**src/rtl/portin_stream.sv**
```systemverilog
// portin_stream: serial ingress port that turns frame_n/valid_n/di into addressed payload
// words behind a first-word-fall-through FIFO. Defining PORTIN_PARITY_EN makes the final bit an even-parity trailer.
module portin_stream #(
  parameter int ADDR_W    = 4,
  parameter int DATA_W    = 32,
  parameter int DEPTH     = 4,
  parameter int MAX_WORDS = 8
) (
  input  logic              clock,
  input  logic              reset,
  input  logic              frame_n,
  input  logic              valid_n,
  input  logic              di,
  input  logic              clear,
  output logic              out_valid,
  input  logic              out_ready,
  output logic [ADDR_W-1:0] out_addr,
  output logic [DATA_W-1:0] out_data,
  output logic              out_last,
  output logic              out_perr,
  output logic              busy,
  output logic              err_ovf,
  output logic              err_len
);
  localparam int CA_W = $clog2(ADDR_W + 1);
  localparam int CB_W = $clog2(DATA_W);
  localparam int WC_W = $clog2(MAX_WORDS + 1);
  localparam int PW   = $clog2(DEPTH);

  typedef enum logic [1:0] {IDLE, ADDR, DATA, DROP} state_t;

  state_t            state;
  logic [ADDR_W-1:0] addr;
  logic [CA_W-1:0]   cnta;
  logic [DATA_W-1:0] shreg, shreg_nxt, word_next, push_data;
  logic [CB_W-1:0]   cntb, cntb_nxt;
  logic [WC_W-1:0]   wcnt;
  logic              take, fin, addr_wr, push_req, push_ok, len_hit, reset_frame;
  logic              pop, full;
  logic [PW-1:0]     wr_ptr, rd_ptr;
  logic [PW:0]       count;
  logic [DATA_W-1:0] mem_data [DEPTH];
  logic [ADDR_W-1:0] mem_addr [DEPTH];
  logic [DEPTH-1:0]  mem_last;
`ifdef PORTIN_PARITY_EN
  logic              par, held, held_nxt, push_perr;
  logic [DEPTH-1:0]  mem_perr;
`endif

  assign out_valid = (count != '0);
  assign pop       = out_valid && out_ready;
  assign full      = (count == (PW+1)'(DEPTH));
  assign out_data  = out_valid ? mem_data[rd_ptr] : '0;
  assign out_addr  = out_valid ? mem_addr[rd_ptr] : '0;
  assign out_last  = out_valid && mem_last[rd_ptr];
`ifdef PORTIN_PARITY_EN
  assign out_perr  = out_valid && mem_perr[rd_ptr];
`else
  assign out_perr  = 1'b0;
`endif
  assign busy      = (state != IDLE);

  always_comb begin
    word_next = shreg;
    for (int i = 0; i < DATA_W; i++)
      if (cntb == CB_W'(i)) word_next[i] = di;
    take    = !valid_n && ((state == IDLE && !frame_n) || state == ADDR || state == DATA);
    fin     = take && frame_n;
    addr_wr = !frame_n && valid_n && (state == IDLE || state == ADDR);
`ifdef PORTIN_PARITY_EN
    // A completed word waits in shreg until the next bit shows whether it was the frame's last.
    push_req  = take && (fin || held);
    push_data = shreg;
    push_perr = fin && (par ^ di);
    if (held) begin
      shreg_nxt = {{(DATA_W-1){1'b0}}, di};
      cntb_nxt  = CB_W'(1);
      held_nxt  = 1'b0;
    end else if (cntb == CB_W'(DATA_W-1)) begin
      shreg_nxt = word_next;
      cntb_nxt  = '0;
      held_nxt  = 1'b1;
    end else begin
      shreg_nxt = word_next;
      cntb_nxt  = cntb + CB_W'(1);
      held_nxt  = 1'b0;
    end
`else
    push_req  = take && (fin || cntb == CB_W'(DATA_W-1));
    push_data = word_next;
    shreg_nxt = push_req ? '0 : word_next;
    cntb_nxt  = push_req ? '0 : cntb + CB_W'(1);
`endif
    len_hit     = (wcnt == WC_W'(MAX_WORDS));
    push_ok     = push_req && !len_hit && (!full || pop);
    reset_frame = (state != IDLE && frame_n && valid_n) || fin || (push_req && !push_ok);
  end

  always_ff @(posedge clock or posedge reset) begin
    if (reset) begin
      state   <= IDLE;
      addr    <= '0;
      cnta    <= '0;
      shreg   <= '0;
      cntb    <= '0;
      wcnt    <= '0;
      err_ovf <= 1'b0;
      err_len <= 1'b0;
`ifdef PORTIN_PARITY_EN
      par     <= 1'b0;
      held    <= 1'b0;
`endif
    end else if (clear) begin
      state   <= IDLE;
      addr    <= '0;
      cnta    <= '0;
      shreg   <= '0;
      cntb    <= '0;
      wcnt    <= '0;
      err_ovf <= 1'b0;
      err_len <= 1'b0;
`ifdef PORTIN_PARITY_EN
      par     <= 1'b0;
      held    <= 1'b0;
`endif
    end else begin
      case (state)
        IDLE:       if (!frame_n) state <= valid_n ? ADDR : DATA;
        ADDR, DATA: if (frame_n && valid_n) state <= IDLE;
                    else if (!valid_n) state <= DATA;
        DROP:       if (frame_n && valid_n) state <= IDLE;
        default:    state <= IDLE;
      endcase
      if (addr_wr) begin
        for (int i = 0; i < ADDR_W; i++)
          if (cnta == CA_W'(i)) addr[i] <= di;
        if (cnta != CA_W'(ADDR_W)) cnta <= cnta + CA_W'(1);
      end
      if (take) begin
        shreg <= shreg_nxt;
        cntb  <= cntb_nxt;
`ifdef PORTIN_PARITY_EN
        par   <= par ^ di;
        held  <= held_nxt;
`endif
      end
      if (push_ok) wcnt <= wcnt + WC_W'(1);
      if (fin) state <= IDLE;
      if (push_req && !push_ok) begin
        state <= DROP;
        if (len_hit) err_len <= 1'b1;
        else         err_ovf <= 1'b1;
      end
      // Leaving a frame (done, aborted or dropped) leaves the assembly registers ready for the next one.
      if (reset_frame) begin
        addr  <= '0;
        cnta  <= '0;
        shreg <= '0;
        cntb  <= '0;
        wcnt  <= '0;
`ifdef PORTIN_PARITY_EN
        par   <= 1'b0;
        held  <= 1'b0;
`endif
      end
    end
  end

  always_ff @(posedge clock or posedge reset) begin
    if (reset) begin
      wr_ptr <= '0;
      rd_ptr <= '0;
      count  <= '0;
    end else if (clear) begin
      wr_ptr <= '0;
      rd_ptr <= '0;
      count  <= '0;
    end else begin
      if (push_ok) wr_ptr <= wr_ptr + PW'(1);
      if (pop)     rd_ptr <= rd_ptr + PW'(1);
      case ({push_ok, pop})
        2'b10:   count <= count + (PW+1)'(1);
        2'b01:   count <= count - (PW+1)'(1);
        default: count <= count;
      endcase
    end
  end

  always_ff @(posedge clock) begin
    if (push_ok && !clear) begin
      mem_data[wr_ptr] <= push_data;
      mem_addr[wr_ptr] <= addr;
      mem_last[wr_ptr] <= fin;
`ifdef PORTIN_PARITY_EN
      mem_perr[wr_ptr] <= push_perr;
`endif
    end
  end

endmodule

```
**config.mk**
```make
export PLATFORM = asap7
export DESIGN_NAME = portin_stream
export DESIGN_NICKNAME = d
export VERILOG_FILES = /design/src/rtl/portin_stream.sv
export SDC_FILE = /design/constraint.sdc
export NUM_CORES = 1
export LEC_CHECK = 0
export BUFFER_PORTS_ARGS = -buffer_cell BUFx4_ASAP7_75t_R
export CORE_ASPECT_RATIO = 0.8
export CORE_MARGIN = 2
export CORE_UTILIZATION = 35
export CORNER = TC
export DETAILED_ROUTE_END_ITERATION = 10
export GPL_TIMING_DRIVEN = 0
export PLACE_DENSITY = 0.59
export SYNTH_ARGS = -nofsm -noshare
export SYNTH_HDL_FRONTEND = slang
export SYNTH_SLANG_ARGS = --single-unit
```
**constraint.sdc**
```tcl
# times in ps, capacitances in fF
create_clock -name clock -period 1055 [get_ports clock]
set_clock_uncertainty 20 [all_clocks]
set_input_delay 52.75 -clock clock [delete_from_list [all_inputs] [get_ports clock]]
set_output_delay 52.75 -clock clock [all_outputs]
set_load 0.5 [all_outputs]
```
* Yosys cells after proc, flatten, opt, wreduce, memory -nomap -nowiden
Memories as Yosys holds them, arrays and structs flattened. Index checks and enable logic that the tools add are counted.
Operators by class: reductions and logical operators 56, shifts and indexed selects 0, add/sub/neg operators 7, divide/modulo/power cells 0, multiplexer cells 84, equality and inequality tests 46, bitwise gates (word level) 0, order comparisons 3, $mul 0
Operators with widths (number):
- 32-bit two-way mux | 5
- 5-bit equality test (second input constant) | 16
- 1-bit two-way mux | 46
- 5-bit by 4-bit equality test with 1-bit output (second input constant) | 8
- 3-bit nonzero test | 10
- 4-bit two-way mux | 7
- 2-bit two-way mux | 12
- 5-bit by 3-bit equality test with 1-bit output (second input constant) | 4
- 5-bit two-way mux | 4
- 1-bit logical AND | 16
- 3-bit two-way mux | 5
- 2-bit AND reduction | 7
- 5-bit by 2-bit equality test with 1-bit output (second input constant) | 2
- 2-bit nonzero test | 5
- 1-bit logical OR | 7
- 3-bit by 1-bit adder with 3-bit output (second input constant) | 2
- 2-bit equality test (second input constant) | 3
- 3-bit by 2-bit equality test with 1-bit output (second input constant) | 2
- 1-bit logical NOT | 6
- 2-bit by 3-bit < comparator with 1-bit output (second input constant) | 2
- 6-bit != test (second input constant) | 1
- 2-bit one-hot mux with 3 select lines | 1
- 3-bit one-hot mux with 2 select lines | 1
- 5-bit by 1-bit adder with 5-bit output (second input constant) | 1
- other kinds (21) | 23
Storage, ports and cells: memory bits (writable) 144, latch bits 0, register bits after elaboration 63, ROM bits 0, logic and storage cells 213, memories kept 2, output and inout bits 42
Memories:
- mem_data | words 4, width 32, read ports 1, clocked after memory_dff 0, wr ports 1, RTL line 42 | logic [DATA_W-1:0] mem_data [DEPTH];
- mem_addr | words 4, width 4, read ports 1, clocked after memory_dff 0, wr ports 1, RTL line 43 | logic [ADDR_W-1:0] mem_addr [DEPTH];

* Depth between registers and ports, before layout
Gate-level depths: netlist of the first run.
depth in word-level cells 15, depth in mapped cells 9

* Least setup slack after synthesis of the first run
No wires, ideal clock.
path type reg2reg, start register cntb[2], end memory mem_data[0][3], arrival 314.1 ps, required time 1016.7 ps, stages on the path, launching flop included 10, setup time 18.3 ps, path buffers 4, path slack 702.6 ps, cell sequence DFFASRHQNx1 > BUFx4f > OR5x1 > AND2x2 > BUFx6f > OR4x1 > BUFx6f > BUFx12f > NAND2x1 > OA21x2
Between the ends: cells in the longest elaborated chain, start to end 8, elaborated cells on any way between the ends 10, those cells by class 2 x eq/ne; 3 x mux; 5 x reduce/logical
RTL lines:
- from (decl) | RTL line 36 | logic [CB_W-1:0] cntb, cntb_nxt;
- from (signal assigned) | RTL line 141 | cntb <= cntb_nxt;
- 5-bit equality test | RTL line 89 | push_req = take && (fin || cntb == CB_W'(DATA_W-1));
- 1-bit logical OR | RTL line 89
- 1-bit logical AND | RTL line 89
- 1-bit logical AND (2 in a row) | RTL line 95 | push_ok = push_req && !len_hit && (!full || pop);
- 1-bit logical AND | RTL line 190 | if (push_ok && !clear) begin
- 1-bit two-way mux | RTL line 190
- 1-bit two-way mux (implied by the code) | RTL line 191 | mem_data[wr_ptr] <= push_data;
- to (decl) | RTL line 42
Parallel ways exist; a longest one is shown, timed or not.

* Worst setup path after layout of the first run
start register rd_ptr[0], end output out_data[8]
Between the ends: cells in the longest elaborated chain, start to end 2
RTL lines:
- from (decl) | RTL line 40 | logic [PW-1:0] wr_ptr, rd_ptr;
- from (signal assigned) | RTL line 180 | if (pop) rd_ptr <= rd_ptr + PW'(1);
- memory read 4 x 32 bit
- 32-bit two-way mux | RTL line 53 | assign out_data = out_valid ? mem_data[rd_ptr] : '0;
- to (decl) | RTL line 18 | output logic [DATA_W-1:0] out_data,
Every way passes these cells.

==> results.toml, run 1 <==
[synthesis]
yosysSeqAreaShare_pct = 42.7
ys_async_sr_fraction_pct = 28.5
synthFlopType = "DFFHQNx1"
synth_compound_area_share_pct = 25.3
post_synth_and_or_nand_nor_area_fraction_pct = 21.9
synth.avg_cell_area_sq_um = 0.130
post_synth_num_cell_types = 35
synth_xor_xnor_area_share_pct = 0.836
postSynthCellCount = 1177
synth-warning-count = 1
mappedNetlistArea_sq_um = 153
synth_comb_area_leader = "compound AO/OA/AOI/OAI gates"
ys_ff_latch = 207
synthAdderAreaFrac_pct = 0

[setup_path]
endpoint = "out_data[8]"
worst_setup_path_start_kind = "register"
r2r-end = "mem_data[0][17]$_DFFE_PP_"
timing.critical_path.arrival_ps = 362
reg2reg_from = "cntb[2]$_DFFE_PP0P_"
crit_path_cell_trace = "BUFx2, BUFx2, BUFx2, NAND2x1, OA211x2, OA21x2, BUFx4"
setup.worst_path.class = "register to output port"
reg2reg_slack_ps = 666
crit_required_ps = 982
worst_setup_path_end_kind = "output port"
r2r_cells = 9
cp_slowest_stage_delay_ps = 55
crit_top_cell = "BUFx2"
path_max_fanout = 10
source_of_the_critical_timing_path = "rd_ptr[0]$_DFFE_PP0P_"
critical_path.slowest_cell = "DFFASRHQNx1"

[clock_network]
number_of_setup_buffers_added_after_cts = 0
cts_inserted_buffers = 13
insertion_delay_of_the_later_clocked_pin_in_the_worst_skew_pair_ps = 81
cts.path.max_buffers = 3
cts.root.buffer_cell = "BUFx8"
cts_tree = "built"
clock_tree.htree_level_count = 1
cts.reportedPaths.clkPinSlew_ps = 18
tritoncts_num_sinks = 207

[global_routing]
grt_max_degree = 31
total_global_route_track_usage_pct = 6.58
grt_first_pass_wirelength_microns = 5290
global_route.overflow_total = 0
grt_pass1_vias = 9439

[timing]
fin_crit_sh_pct = 41.2
worst-slew-pin-transition_ps = 82.9
max_slew_headroom_at_the_worst_pin_pct = 74.1
setup_violations = 0
rsz0062_at_grt = "no"
hold_viol_final = 0
final-max-slew-violation-count = 0
max_freq_mhz = 2300
finalCriticalPeriod_ps = 435
fin_setup_tns_ps = 0

[cells_and_area]
n_antenna_cell = 0
multiInputGateArea_sq_um = 73.7
layout.cells.most_common_list = "NAND2x1 (261), OA21x2 (211), DFFHQNx1 (148)"
fillCellCount = 2144
final_common_cell = "NAND2x1"
area_of_all_sequential_standard_cells_sq_um = 65.5
layout.nets = 1310
area.growth.synth_to_final_pct = 11.0
final_util_pct = 39.8
drive_above_1_share_pct = 37.5

[power_and_ir_drop]
peakVddDrop_v = 0.00125
power_density_nw_per_um2 = 3850
leakage_dissipation_uw = 0.149

[die]
rows = 68
floorplan.die_area_sq_um = 623
die_height_microns = 22.7
floorplan.io_pins = 49
initial_core_util_pct = 35.8
dieWidth_microns = 27.4
floorplan.core_area_sq_um = 428

[detailed_routing]
vias_per_cell = 7.50
firstDrtPassIters = 4
vias = 10800
drt-initial-drc-count = 213
route.detailed.wl_per_inst_microns = 2.43
totalWireLength_microns = 3510
antenna_left = 0
detail_route.drc_violations = 0

[placed_design]
gp_routability_congestion = 0.556
hpwlAfterDp_microns = 2450
number_of_port_buffers = 45

[run_status]
status = "completed"

[job]
drv.max_cap_violation_count = 0

[hold_path]
hold_class = "input port to register"
## cells in the mapped netlist, types with 2 or more instances
cell | n | area, sq um
NAND2x1 | 261 | 22.8
OA21x2 | 211 | 21.5
DFFHQNx1 | 148 | 43.2
INVx1 | 136 | 5.95
OA211x2 | 79 | 9.21
BUFx2 | 66 | 4.81
DFFASRHQNx1 | 59 | 22.4
AO32x1 | 33 | 3.85
OR3x1 | 24 | 2.10
AND3x1 | 22 | 1.92
AO21x1 | 20 | 1.75
AND2x2 | 18 | 1.57
OR4x1 | 16 | 1.63
BUFx3 | 15 | 1.31
NOR2x1 | 11 | 0.962
OR5x1 | 9 | 1.05
XNOR2x2 | 7 | 1.12
BUFx12f | 6 | 1.57
OAI21x1 | 6 | 0.700
AND5x1 | 5 | 0.583
OA31x2 | 4 | 0.875
BUFx6f | 3 | 0.437
OR2x2 | 3 | 0.262
AND4x1 | 2 | 0.204
AOI21x1 | 2 | 0.233
NOR3x1 | 2 | 0.321
## flip-flops by register name (all words and copies together), names as in the netlist, 3 cells and up
register,count
addr,4
cnta,3
cntb,5
count,3
mem_addr,16
mem_data,128
mem_last,4
shreg,32
wcnt,4
## how the worst min path moves through the flow
stage	start	end	slack, ps	cells after the start
after floorplan	mem_addr[1][0]$_DFFE_PP_	mem_addr[1][0]$_DFFE_PP_	44	2
after global placement	mem_data[1][21]$_DFFE_PP_	mem_data[1][21]$_DFFE_PP_	45	2
after detailed placement	reset	cnta[1]$_DFFE_PP0P_	43	2
after CTS	valid_n	state[1]$_DFFE_PP0P_	2	3
after global routing	valid_n	state[1]$_DFFE_PP0P_	3	3
final	valid_n	state[1]$_DFFE_PP0P_	4	3
## worst max-delay path, delay by kind of cell (launching register included)
| kind | cells | cell delay, ps |
|---|---|---|
| buf+inv | 4 | 144 |
| flops | 1 | 55 |
| compound gates | 2 | 62 |
| simple gates | 1 | 14 |
## routing by layer
layer / wire length (microns) / global-route usage [%] / vias up
M3: 1540 / 12.4 / 563
M5: 63 / 0.815 / 2
M4: 298 / 1.34 / 52
M7: 0 / 0 / -
M6: 1 / 0 / 0
M2: 1600 / 17.4 / 6069
M1: - / - / 4141
## cells by family after synthesis
group | Yosys count
flip-flops | 207
other | 2
buffers and inverters | 227
AO/OA/AOI/OAI | 359
XOR/XNOR | 8
AND/OR/NAND/NOR | 374
## per-stage QoR
step                power, uW  setup slack, ps  cells  instance area (sq um)  hold slack [ps]
floorplan                 459              703   1235                    156             43.8
global placement          495              677   1416                    165             45.4
detailed placement        496              674   1418                    165             43.4
CTS                       661              617   1444                    170             1.82
global route              679              603   1444                    170             2.98
finish                    657              620   1444                    170             4.49
## where the power goes
group	switching (uW)	leakage (uW)	internal, uW
sequential	30.4	0.0420	269
combinational	75.1	0.100	115
clock	81.9	0.00686	85.6
total	187	0.149	469
## cell type report
cell class / count / share of cell area [%]
plain buffers: 91 / 4.84
clock buffers: 17 / 2.50
tie cells: 60 / 1.54
clock inverters: 3 / 0.291
multi-input cells: 741 / 43.2
well taps: 136 / 2.33
flip-flops and latches: 207 / 38.4
inverters: 136 / 3.50
repair buffers: 53 / 3.33
## timing repair
action | in CTS | in global routing
hold buffers | 6 | 0
resized for setup | 0 | 0
endpoints found under the hold margin | 34 | 0
(Power assumes the default switching activity.)
==> inputs of run 2 (changes only) <==
Clock period 1055 ps to 434 ps, I/O delays scaled along.
==> run 2 against run 1 <==
Against the previous run: clock power up 140%; register-to-register slack got worse by 620 ps; sequential share of layout area decreased by 0.20 points; largest power group unchanged; via count up 0.48%; largest cell class unchanged; cell count is 0.83% higher; critical endpoint unchanged; flip-flop and latch count did not move; hold slack lost 2.0 ps; routed wire length increased by 0.46%.
==> results.toml, run 2 (synthesis results as in run 1) <==
[setup_path]
reg2reg_from = "cntb[2]$_DFFE_PP0P_"
timing.critical_path.arrival_ps = 362
worst_setup_path_end_kind = "output port"
crit_required_ps = 392
worst_setup_path_start_kind = "register"
path_max_fanout = 10
setup.worst_path.class = "register to output port"
r2r-end = "mem_data[0][17]$_DFFE_PP_"
reg2reg_slack_ps = 46
r2r_cells = 9

[hold_path]
whs_endpoint = "mem_data[3][3]$_DFFE_PP_"
holdPathStages = 4
worstHoldStart = "di"
hold_class = "input port to register"

[timing]
worst-slew-pin-transition_ps = 85.4
fin_setup_tns_ps = 0
finalCriticalPeriod_ps = 404
hold_viol_final = 0
rsz0062_at_grt = "no"
final.setup.worst_slack_ps = 30.3
final-max-slew-violation-count = 0
max_freq_mhz = 2480
setup_violations = 0
fin_crit_sh_pct = 93.0
max_slew_headroom_at_the_worst_pin_pct = 73.3
fin_worst_hold_slack_ps = 2.52

[global_routing]
grt_pass1_vias = 9495
grt_max_degree = 31
global_route.overflow_total = 0
total_global_route_track_usage_pct = 6.61
grt_first_pass_wirelength_microns = 5310

[clock_network]
tritoncts_num_sinks = 207
cts.path.max_buffers = 3
cts_inserted_buffers = 13
cts.root.buffer_cell = "BUFx8"
clock_tree.htree_level_count = 1
cts_resized = 0
cts.reportedPaths.clkPinSlew_ps = 19
cts_tree = "built"
insertion_delay_of_the_later_clocked_pin_in_the_worst_skew_pair_ps = 80

[cells_and_area]
final_common_cell = "NAND2x1"
largest_reg_flops = 128
largestRegisters = "mem_data x128, shreg x32, mem_addr x16"
layout.nets = 1322
fillCellCount = 2150
layout.cells.most_common_list = "NAND2x1 (261), OA21x2 (211), DFFHQNx1 (148)"
n_antenna_cell = 0
drive_above_1_share_pct = 38.0
largest_register = "mem_data"
area.growth.synth_to_final_pct = 11.6

[die]
initial_core_util_pct = 35.8
dieWidth_microns = 27.4
floorplan.core_area_sq_um = 428
die_height_microns = 22.7
rows = 68
floorplan.io_pins = 49
floorplan.die_area_sq_um = 623

[detailed_routing]
drt-initial-drc-count = 213
firstDrtPassIters = 4
totalWireLength_microns = 3520
antenna_left = 0
vias = 10900
detail_route.drc_violations = 0
route.detailed.wl_per_inst_microns = 2.42
vias_per_cell = 7.47

[placed_design]
pre_cts_ws_ps = 52.6
gp_routability_congestion = 0.556
hpwlAfterDp_microns = 2450
number_of_port_buffers = 45

[run_status]
status = "completed"

[job]
drv.max_cap_violation_count = 0

[power_and_ir_drop]
peakVddDrop_v = 0.00304
power_density_nw_per_um2 = 9330
leakage_dissipation_uw = 0.150
==> run 2: critical path, cell delays in order, from the launching register on <==
cell and delay [ps]:
DFFASRHQNx1 54, BUFx2 29, BUFx2 40, BUFx2 51, NAND2x1 14, OA211x2 37
OA21x2 25, BUFx4 25
==> run 2: how the worst max path moves through the flow <==
stage / endpoint / from / slack [ps] / cells after the start
2_1_floorplan: mem_data[0][3]$_DFFE_PP_ / cntb[2]$_DFFE_PP0P_ / 82 / 9
3_3_place_gp: mem_data[0][15]$_DFFE_PP_ / cntb[2]$_DFFE_PP0P_ / 56 / 9
3_5_place_dp: mem_data[0][17]$_DFFE_PP_ / cntb[2]$_DFFE_PP0P_ / 53 / 9
4_1_cts: out_data[8] / rd_ptr[0]$_DFFE_PP0P_ / 27 / 7
5_1_grt: out_data[8] / rd_ptr[0]$_DFFE_PP0P_ / 13 / 7
6_report: out_data[8] / rd_ptr[0]$_DFFE_PP0P_ / 30 / 7
==> run 2: stage by stage <==
| stage | utilization (%) | instances | instance area, sq um | power, uW |
|---|---|---|---|---|
| after detailed placement | 38.6 | 1418 | 165 | 1210 |
| after floorplan | - | 1235 | 156 | 1120 |
| after global placement | 38.4 | 1416 | 165 | 1200 |
| after global routing | 40.0 | 1456 | 171 | 1650 |
| final | 40.0 | 1456 | 171 | 1600 |
| after CTS | 40.0 | 1456 | 171 | 1610 |
==> run 2: area by class of cell <==
| type | count | area, sq um | share of cell area, % |
|---|---|---|---|
| buffer | 91 | 8.25 | 4.82 |
| clock buffer | 17 | 4.26 | 2.49 |
| clock inverter | 3 | 0.496 | 0.289 |
| inverter | 136 | 5.96 | 3.48 |
| multi-input combinational | 741 | 73.7 | 43.0 |
| sequential | 207 | 65.5 | 38.2 |
| tap | 136 | 3.97 | 2.31 |
| tie | 60 | 2.62 | 1.53 |
| timing repair buffer | 65 | 6.55 | 3.82 |
==> run 2: routing by layer <==
| metal | track usage (%) | vias to the layer above | wire length, microns |
|---|---|---|---|
| M1 | - | 4165 | - |
| M2 | 17.4 | 6109 | 1610 |
| M3 | 12.5 | 556 | 1560 |
| M4 | 1.34 | 47 | 290 |
| M5 | 0.815 | 2 | 63 |
| M6 | 0 | 0 | 0 |
| M7 | 0 | - | 0 |
==> run 2: timing repair <==
action                    in CTS  in global routing
setup buffers                  0                  0
hold endpoints to repair      77                  0
hold buffers                  18                  0
==> run 2: report_power, final <==
| group | leakage [uW] | internal, uW | switching, uW |
|---|---|---|---|
| clock network | 0.00686 | 208 | 198 |
| registers | 0.0420 | 654 | 73.8 |
| logic | 0.101 | 280 | 183 |
| total | 0.150 | 1140 | 456 |
==> inputs of run 3 (changes only) <==
Settings changed: CAP_MARGIN from default to 5, CELL_PAD_IN_SITES_DETAIL_PLACEMENT from default to 1, CELL_PAD_IN_SITES_GLOBAL_PLACEMENT from default to 2, PLACE_DENSITY 0.59 to 0.78.
==> run 3 against run 2 <==
Against the previous run: critical path depth did not move; clock power rose by 8.8%; worst setup slack got worse by 11 ps; maximum frequency down 2.6%; global-route usage rose by 0.33 points; non-clock buffer count is 1 higher; largest cell class unchanged; flip-flop and latch count unchanged; power increased by 2.4%; critical path type unchanged.
==> results.toml, run 3 (synthesis results as in run 1) <==
[power_and_ir_drop]
sw_ratio_pct = 27.7
leakage_dissipation_uw = 0.151
total_switching_power_uw = 454
peakVddDrop_v = 0.00311
internal_power_uw = 1180
power_density_nw_per_um2 = 9530
clock_power_share_pct = 27.1
comb_power_share_pct = 28.4
power.sequential.fraction_pct = 44.5

[cells_and_area]
stdcell_area_sq_um = 172
layout.nets = 1323
area.growth.synth_to_final_pct = 11.9
final_common_cell = "NAND2x1"
n_antenna_cell = 0
fillCellCount = 2569
largestRegisters = "mem_data x128, shreg x32, mem_addr x16"
largest_reg_flops = 128
drive_above_1_share_pct = 38.1
layout.cells.most_common_list = "NAND2x1 (261), OA21x2 (211), DFFHQNx1 (148)"
final_util_pct = 40.1
largest_register = "mem_data"

[placed_design]
hpwlAfterDp_microns = 2600
placed_cell_area_sq_um = 165
number_of_port_buffers = 45
gp_routability_congestion = 0.553

[clock_network]
insertion_delay_of_the_later_clocked_pin_in_the_worst_skew_pair_ps = 82
cts_resized = 0
cts_tree = "built"
tritoncts_num_sinks = 207
cts.reportedPaths.clkPinSlew_ps = 19
cts.path.max_buffers = 3
cts_inserted_buffers = 13
cts.root.buffer_cell = "BUFx8"
clock_tree.htree_level_count = 1

[detailed_routing]
vias_per_cell = 7.49
vias = 10900
totalWireLength_microns = 3680
drt-initial-drc-count = 294
firstDrtPassIters = 4
detail_route.drc_violations = 0
route.detailed.wl_per_inst_microns = 2.52
antenna_left = 0

[die]
initial_core_util_pct = 35.8
floorplan.die_area_sq_um = 623
rows = 68
die_height_microns = 22.7
dieWidth_microns = 27.4
floorplan.core_area_sq_um = 428
floorplan.io_pins = 49

[setup_path]
worst_setup_path_start_kind = "register"
crit_required_ps = 392
worst_setup_path_end_kind = "output port"
setup.worst_path.class = "register to output port"
timing.critical_path.arrival_ps = 373
path_max_fanout = 10

[timing]
final-max-slew-violation-count = 0
finalCriticalPeriod_ps = 414
fin_setup_tns_ps = 0
setup_violations = 0
fin_crit_sh_pct = 95.5
worst-slew-pin-transition_ps = 101
max_slew_headroom_at_the_worst_pin_pct = 68.4
fin_worst_hold_slack_ps = 3.06
hold_viol_final = 0
max_freq_mhz = 2410
rsz0062_at_grt = "no"

[global_routing]
global_route.overflow_total = 0
grt_first_pass_wirelength_microns = 5540
total_global_route_track_usage_pct = 6.94
grt_pass1_vias = 9901
grt_max_degree = 24

[run_status]
status = "completed"

[job]
drv.max_cap_violation_count = 0

[hold_path]
hold_class = "input port to register"
==> run 3: cell types whose count changed in the layout (fill, tap and decap cells not counted), sizes merged <==
cell     before  now
INV         138  136
CKINVDC       1    0
BUF         173  178
==> run 3: path summary, 6_finish.rpt <==
path	start	to	slack (ps)	cells after the start
worst min-delay path	clear	rd_ptr[1]$_DFFE_PP0P_	3	5
worst max register to register	cntb[2]$_DFFE_PP0P_	mem_data[1][10]$_DFFE_PP_	37	9
max in group asynchronous	reset	rd_ptr[1]$_DFFE_PP0P_	322	7
worst max-delay path	rd_ptr[0]$_DFFE_PP0P_	out_last	20	7
worst min register to register	mem_data[3][27]$_DFFE_PP_	mem_data[3][27]$_DFFE_PP_	45	2
min in group asynchronous	reset	count[1]$_DFFE_PP0P_	13	7
==> run 3: worst max-delay path, cell delays in order, from the launching register on <==
cell and delay, ps:
DFFASRHQNx1 55, BUFx2 29, BUFx2 44, BUFx2 53, NAND2x1 13, OA211x2 37
OA21x2 25, BUFx4 25
==> run 3: cell type report <==
cell class                      count  area (sq um)  area share [%]
Tap cell                          136          3.97            2.31
Clock buffer                       21          5.18            3.01
Inverter                          136          5.96            3.47
Tie cell                           60          2.62            1.53
Timing Repair Buffer               66          6.50            3.79
Sequential cell                   207          65.5            38.2
Buffer                             91          8.25            4.81
Multi-Input combinational cell    741          73.7            42.9
==> run 3: routing by layer <==
layer  GRT usage, %  share of wire [%]  vias to the layer above  wire (microns)
M1                -                  -                     4168               -
M2             17.3                 46                     6321            1670
M3             13.8                 47                      384            1720
M4             1.55                6.2                       43             227
M5            0.795                1.6                        0              58
M6                0                  0                        0               0
M7                0                  0                        -               0
==> run 3: timing repair <==
action | 4_1_cts | 5_1_grt
hold buffers | 19 | 0
setup endpoints to repair | 0 | 0
setup buffers | 0 | 0
endpoints found under the hold margin | 57 | 0
==> run 3: metrics by stage <==
step | total power [uW] | worst slack (ps) | instances
after floorplan | 1120 | 81.6 | 1235
after global placement | 1200 | 50.8 | 1416
after detailed placement | 1210 | 49.3 | 1418
after CTS | 1650 | 18.3 | 1458
after global routing | 1690 | 9.46 | 1458
final | 1640 | 19.7 | 1458
==> run 3: power by group through the flow <==
stage	clock (uW)	sequential (uW)	combinational (uW)
floorplan	0	738	377
global placement	0	743	461
detailed placement	0	744	465
CTS	450	730	470
global route	467	733	492
finish	443	728	465
